$ cat src/rtl/fa_serial_addsub.sv
// Digit-serial add/subtract: one DIGIT_WIDTH-bit ripple slice per clock, LSB digit first,
// with a registered inter-digit carry and valid/ready handshakes on both sides.
module fa_serial_addsub #(
    parameter int DATA_WIDTH  = 32,
    parameter int DIGIT_WIDTH = 4
) (
    input  logic                  clk,
    input  logic                  rst,
    input  logic                  in_valid,
    output logic                  in_ready,
    input  logic [DATA_WIDTH-1:0] a,
    input  logic [DATA_WIDTH-1:0] b,
    input  logic                  cin,
    input  logic                  sub,
    output logic                  out_valid,
    input  logic                  out_ready,
    output logic [DATA_WIDTH-1:0] s,
    output logic                  cout,
    output logic                  ovf
);

    localparam int NDIG = DATA_WIDTH / DIGIT_WIDTH;
    localparam int CW   = (NDIG > 1) ? $clog2(NDIG) : 1;

    localparam logic [1:0] IDLE = 2'd0;
    localparam logic [1:0] RUN  = 2'd1;
    localparam logic [1:0] DONE = 2'd2;

    generate
        if ((DATA_WIDTH % DIGIT_WIDTH) != 0) begin : g_bad_digit
            $error("fa_serial_addsub: DIGIT_WIDTH must divide DATA_WIDTH");
        end
    endgenerate

    logic [1:0]             state;
    logic [CW-1:0]          cnt;
    logic [DATA_WIDTH-1:0]  a_q;
    logic [DATA_WIDTH-1:0]  b_q;
    logic                   carry;
    logic [DIGIT_WIDTH-1:0] da;
    logic [DIGIT_WIDTH-1:0] db;
    logic [DIGIT_WIDTH-1:0] dsum;
    logic [DIGIT_WIDTH:0]   c;
    logic                   last;

    assign da   = a_q[int'(cnt)*DIGIT_WIDTH +: DIGIT_WIDTH];
    assign db   = b_q[int'(cnt)*DIGIT_WIDTH +: DIGIT_WIDTH];
    assign last = (cnt == CW'(NDIG - 1));
    assign c[0] = carry;

    genvar i;
    generate
        for (i = 0; i < DIGIT_WIDTH; i++) begin : g_fa
            assign dsum[i]  = da[i] ^ db[i] ^ c[i];
            assign c[i+1]   = (da[i] & db[i]) | (c[i] & (da[i] ^ db[i]));
        end
    endgenerate

    assign in_ready  = (state == IDLE);
    assign out_valid = (state == DONE);

    always_ff @(posedge clk or posedge rst) begin
        if (rst) begin
            state <= IDLE;
            cnt   <= '0;
            carry <= 1'b0;
            a_q   <= '0;
            b_q   <= '0;
            s     <= '0;
            cout  <= 1'b0;
            ovf   <= 1'b0;
        end else begin
            case (state)
                IDLE: begin
                    if (in_valid) begin
                        // Subtract is a + ~b + ~borrow, so invert once at accept time.
                        a_q   <= a;
                        b_q   <= sub ? ~b : b;
                        carry <= sub ? ~cin : cin;
                        cnt   <= '0;
                        state <= RUN;
                    end
                end
                RUN: begin
                    s[int'(cnt)*DIGIT_WIDTH +: DIGIT_WIDTH] <= dsum;
                    carry <= c[DIGIT_WIDTH];
                    if (last) begin
                        state <= DONE;
                        cout  <= c[DIGIT_WIDTH];
                        ovf   <= (a_q[DATA_WIDTH-1] == b_q[DATA_WIDTH-1]) &&
                                 (dsum[DIGIT_WIDTH-1] != a_q[DATA_WIDTH-1]);
                    end else begin
                        cnt <= cnt + CW'(1);
                    end
                end
                DONE: begin
                    if (out_ready) state <= IDLE;
                end
                default: state <= IDLE;
            endcase
        end
    end

endmodule

$ cat config.mk
export PLATFORM = asap7
export DESIGN_NAME = fa_serial_addsub
export DESIGN_NICKNAME = d
export VERILOG_FILES = /design/src/rtl/fa_serial_addsub.sv
export SDC_FILE = /design/constraint.sdc
export NUM_CORES = 1
export LEC_CHECK = 0
export BUFFER_PORTS_ARGS = -buffer_cell BUFx2_ASAP7_75t_R
export CAP_MARGIN = 20
export CORE_MARGIN = 0.75
export CORE_UTILIZATION = 57
export CORNER = TC
export CTS_CLUSTER_DIAMETER = 10
export DETAILED_ROUTE_END_ITERATION = 10
export GPL_ROUTABILITY_DRIVEN = 0
export PLACE_DENSITY = 0.82
export SLEW_MARGIN = 0
export SYNTH_ARGS = -nofsm -noshare
export SYNTH_HDL_FRONTEND = slang
export SYNTH_SLANG_ARGS = --single-unit
$ cat constraint.sdc
# times in ps, capacitances in fF
create_clock -name clk -period 613 [get_ports clk]
set_input_delay 183.9 -clock clk [delete_from_list [all_inputs] [get_ports clk]]
set_output_delay 183.9 -clock clk [all_outputs]
set_load 10 [all_outputs]
==> run metrics, run 1 <==
share of cells above drive strength 1 42.7%; H-tree Lvls 3; top post-synthesis cells by area DFFASRHQNx1 (48%), OA21x2 (13%), NAND2x1 (10%); CTS tree built; fin area 96.7 µm²; leading cell type in the layout, fill and taps excluded BUFx2; Synth top area share about 48%; Worst Path Arrival 615 ps; CP Cell Sequence INVx2, OR3x1, OA211x2, AO21x1, FAx1, FAx1, INVx1, FAx1, INVx1, FAx1, INVx1, OR3x1, OA211x2, AOI21x1; Post-CTS Setup Bufs 0; Syn Area/Cell about 0.15 µm²; CP peak stage delay 107 ps; area of placed instances 94.5 µm²; Final Cycle Share between 90% and 100%; count of input and output buffers roughly 110; # diodes 0; CTS clk-pin slew, worst paths between 20 and 30 ps; Residual DRC 0; leak pwr 63.3 nW; Worst Max-Slew Pin Slew between 150 and 200 ps; initial core utilization approximately 58%; wl on M2 ~540 µm; PwrDens ~14000 nW/µm²; Final Hold Viols 0; worst hold path class flop to flop; cell count after synthesis ~550; 1st-pass router iterations 4; initial DRC count approximately 150; total CTS buffers 9; most frequent cells in the layout BUFx2 (105), OA21x2 (104), DFFASRHQNx1 (104), TIEHIx1 (104), NAND2x1 (98); # IOs approximately 110; Max Root-Sink Buffers 2; Routed WL ~1500 µm; M4 routed WL around 150 µm; vias in the first global route a little over 5000; Worst Path Max Fanout 14; DR WL M3 around 740 µm; peak supply drop between 4 and 5 mV; Die Ht about 14 µm; Max-Cap Viols 0; Setup Total Neg Slack 0 ps; pin count of the biggest net entering global routing 55; endpoints failing setup 0; worst-path cell with the longest stage delay DFFASRHQNx1; Yosys cell types 31; Root Buffer BUFx4; area growth from synthesis to layout 17.5%; Slew Viols, Final 0; first-pass GRT wire length about 2400 µm; CP endpoint kind flop; Routed WL per cell approximately 1.8 µm; post_cts resized 0; sequential-to-total area share from yosys stat about 48%; area of the die 183 µm²; CP Class flop to flop; worst skew pair latency 67 ps; Nets a little over 800; Slew HR 37.8%; status finished, final reports clean; cell taking the most area after synthesis DFFASRHQNx1; Clock Skew 4.84 ps; total track usage between 10% and 20%; Synth warnings 1; Most common cell on crit path FAx1; FMAX 1.77 GHz; Post-Syn Area ~82 µm²; CP Launch Type flop; via count around 5400; core area about 140 µm²; Die Width about 14 µm; Critical Path RT between 600 and 700 ps; Synth Register Bits ~100; final antenna-violating net count 0; site row count between 40 and 50; grt total ovfl 0; CTS sink count approximately 100; via/cell ratio roughly 6.5; fin crit period between 500 and 600 ps; RSZ-0062 raised after global routing no; Hold-fix buffers, CTS 0; DPL Wire Length about 1100 µm
[state kept, by name (all words and copies together), names as in the netlist]
signal  flops
a_q        32
b_q        32
s          32
cnt         3
state       2
carry       1
cout        1
ovf         1
[synthesized netlist by cell type, drive strengths merged]
master     number
AND2           18
AND3            4
AND4            2
AO21           25
AO211           3
AO32            1
AOI21           7
AOI22           3
BUF            42
DFFASRHQN     104
FA              4
INV            56
NAND2          98
NOR2            5
OA21          104
OA211          11
OA22            2
OA222           4
OAI21           2
OR2             3
OR3            10
OR4             4
OR5             2
TIEHI           1
XNOR2           1
XOR2           32
[kinds of logic (layout without fill, tap and decap cells)]
| kind of cell | count (synthesis) | in the layout | share of synthesized area [%] |
|---|---|---|---|
| other cells | 1 | 104 | 0.0531 |
| compound gates | 162 | 162 | 21.1 |
| buf+inv | 98 | 191 | 7.79 |
| flops | 104 | 104 | 47.9 |
| xor+xnor | 33 | 33 | 6.43 |
| simple gates | 146 | 146 | 15.7 |
| fa+ha+maj | 4 | 4 | 0.992 |
[final timing paths]
path | from | to | slack (ps) | cells after the start
max | cnt[1]$_DFFE_PP0P_ | ovf$_DFFE_PP0P_ | 49 | 14
min | ovf$_DFFE_PP0P_ | ovf$_DFFE_PP0P_ | 58 | 1
min in group asynchronous | rst | b_q[27]$_DFFE_PP0P_ | 139 | 2
min reg2reg | ovf$_DFFE_PP0P_ | ovf$_DFFE_PP0P_ | 58 | 1
max in group asynchronous | rst | a_q[15]$_DFFE_PP0P_ | 356 | 3
max reg2reg | cnt[1]$_DFFE_PP0P_ | ovf$_DFFE_PP0P_ | 49 | 14
[routing by layer]
metal / GRT usage [%] / vias up / share of wire [%]
M1: - / 2046 / -
M2: 24.2 / 2936 / 36
M3: 21.1 / 355 / 50
M4: 2.77 / 62 / 10
M5: 3.60 / 0 / 3.5
M6: 0 / 0 / 0
M7: 0 / - / 0
[layout make-up]
class                      count  area, µm²
tap                           88       2.57
timing repair buffer         119       9.05
sequential                   104       39.4
inverter                      56       2.52
tie                          104       4.55
fill                         780       45.7
multi-input combinational    345       36.4
clock buffer                  16       2.20
[through the flow]
step	worst slack [ps]	cells	hold slack (ps)	utilization, %	power [mW]
finish	49.2	832	58.2	67.9	1.39
global route	27.4	832	59.3	67.9	1.43
CTS	52.1	832	58.2	67.9	1.39
detailed placement	51.9	816	59.5	66.4	1.26
global placement	63.1	816	59.5	66.4	1.25
floorplan	76.4	651	56.0	-	1.15
[worst max-delay path, delay by kind of cell, from the launching register on]
family | cells | cell delay [ps]
adder cells (fa/ha/maj) | 4 | 132
buffers and inverters | 4 | 120
AO/OA/AOI/OAI | 4 | 112
flip-flops | 1 | 107
AND/OR/NAND/NOR | 2 | 73
[power by group]
group | total [mW] | switching, mW | leakage, nW | internal, mW
Sequential | 0.435 | 0.0792 | 19.6 | 0.356
Combinational | 0.822 | 0.471 | 40.8 | 0.351
Clock | 0.129 | 0.0613 | 2.88 | 0.0672
Note: power is estimated with default switching activity, not from simulation.
==> run 2, diff against run 1 <==
CORE_UTILIZATION = 45   (was 57)
PLACE_DENSITY = 0.67   (was 0.82)
==> run metrics, run 2 (synthesis gave the netlist of run 1 again) <==
status finished, final reports clean; post_cts resized 0; Final Hold Viols 0; Root Buffer BUFx4; worst hold path class flop to flop; leak pwr between 60 and 70 nW; Routed WL per cell between 1.5 and 2 µm; initial DRC count approximately 270; FMAX approximately 1.8 GHz; Hold-fix buffers, CTS 0; Residual DRC 0; register area about 39 µm²; area of the multi-input gates between 30 and 40 µm²; Filler cells 998; via/cell ratio between 6 and 7; CTS sink count between 100 and 150; CTS tree built; fin crit period roughly 560 ps; endpoints failing setup 0; Hold WS about 63 ps; total track usage under 10%; RSZ-0062 raised after global routing no; 1st-pass router iterations 4; M4 routed WL approximately 110 µm; initial core utilization between 40% and 50%; CP endpoint kind flop; Worst Path Arrival 613 ps; Clock Skew around 4.4 ps; share of cells above drive strength 1 between 40 and 50%; CTS clk-pin slew, worst paths between 20 and 30 ps; DPL Wire Length 1160 µm; Slew HR 7.24%; Routed WL between 1500 and 2000 µm; area growth from synthesis to layout 16.8%; PwrDens roughly 14000 nW/µm²; Critical Path RT 662 ps; leading cell type in the layout, fill and taps excluded BUFx2; H-tree Lvls 3; Top Registers a_q (32), b_q (32), s (32); Die Ht between 15 and 20 µm; # IOs 106; pin count of the biggest net entering global routing roughly 120; Max Root-Sink Buffers 2; peak supply drop between 5 and 6 mV; Finished Layout Cells ~840; Nets 807; grt total ovfl 0; Setup Total Neg Slack 0 ps; Final Cycle Share 92.1%; Placement Setup Slack about 53 ps; site row count 49; most frequent cells in the layout BUFx2 (106), OA21x2 (104), DFFASRHQNx1 (104), TIEHIx1 (104), NAND2x1 (98); Worst Path Max Fanout 33; total CTS buffers 9; area of the die 226 µm²; Max-Cap Viols 0; wl on M2 around 630 µm; worst skew pair latency about 67 ps; Die Width between 15 and 20 µm; placed insts between 800 and 900; first-pass GRT wire length between 2000 and 3000 µm; vias in the first global route approximately 5100; Slew Viols, Final 0; crit path setup slack, layout slightly below 50 ps; DR WL M3 between 700 and 800 µm; CP Launch Type flop; core area approximately 180 µm²; CP Class flop to flop; count of input and output buffers approximately 110; # diodes 0; via count 5328; Post-CTS Setup Bufs 0; final antenna-violating net count 0; Worst Max-Slew Pin Slew roughly 300 ps
run 2: critical path, stage by stage, from the launching register on:
cell and delay, ps:
DFFASRHQNx1 75, BUFx3 50, AND2x2 36, AO211x2 23, OA211x2 34, AO21x1 28
FAx1 32, FAx1 26, INVx1 18, FAx1 19, INVx1 18, FAx1 59
INVx1 35, OR3x1 34, OA211x2 36, AOI21x1 14
run 2: final cells by class:
class / count / area share, %
inverter: 56 / 2.62
sequential: 104 / 41.0
clock buffer: 13 / 1.67
timing repair buffer: 113 / 8.82
clock inverter: 3 / 0.258
multi-input combinational: 345 / 37.9
tie: 104 / 4.73
tap: 98 / 2.97
run 2: layer usage:
layer	GRT usage, %	vias up	share of wire, %
M6	0	0	0
M4	2.11	63	6.9
M7	0	-	0
M2	20.7	2956	41
M1	-	2033	-
M3	16.6	276	48
M5	3.21	0	4.3
run 2: where the power goes:
group | total, mW | internal, mW | switching [mW]
sequential | 0.440 | 0.355 | 0.0845
clock | 0.116 | 0.0510 | 0.0654
combinational | 0.812 | 0.348 | 0.463
total | 1.37 | 0.755 | 0.613
run 2: final timing paths:
kind / startpoint / endpoint / slack [ps] / cells after the start
max reg2reg: cnt[0]$_DFFE_PP0P_ / ovf$_DFFE_PP0P_ / 49 / 15
min in group asynchronous: rst / s[9]$_DFFE_PP0P_ / 143 / 2
max: cnt[0]$_DFFE_PP0P_ / ovf$_DFFE_PP0P_ / 49 / 15
min reg2reg: ovf$_DFFE_PP0P_ / ovf$_DFFE_PP0P_ / 63 / 1
max in group asynchronous: rst / a_q[0]$_DFFE_PP0P_ / 350 / 3
min: ovf$_DFFE_PP0P_ / ovf$_DFFE_PP0P_ / 63 / 1
run 2: stage by stage:
step	power, mW	instance area, µm²	utilization [%]
after floorplan	1.15	86.8	-
after global placement	1.25	94.2	52.8
after detailed placement	1.26	94.2	52.8
after CTS	1.37	96.1	53.8
after global routing	1.42	96.1	53.8
final	1.37	96.1	53.8
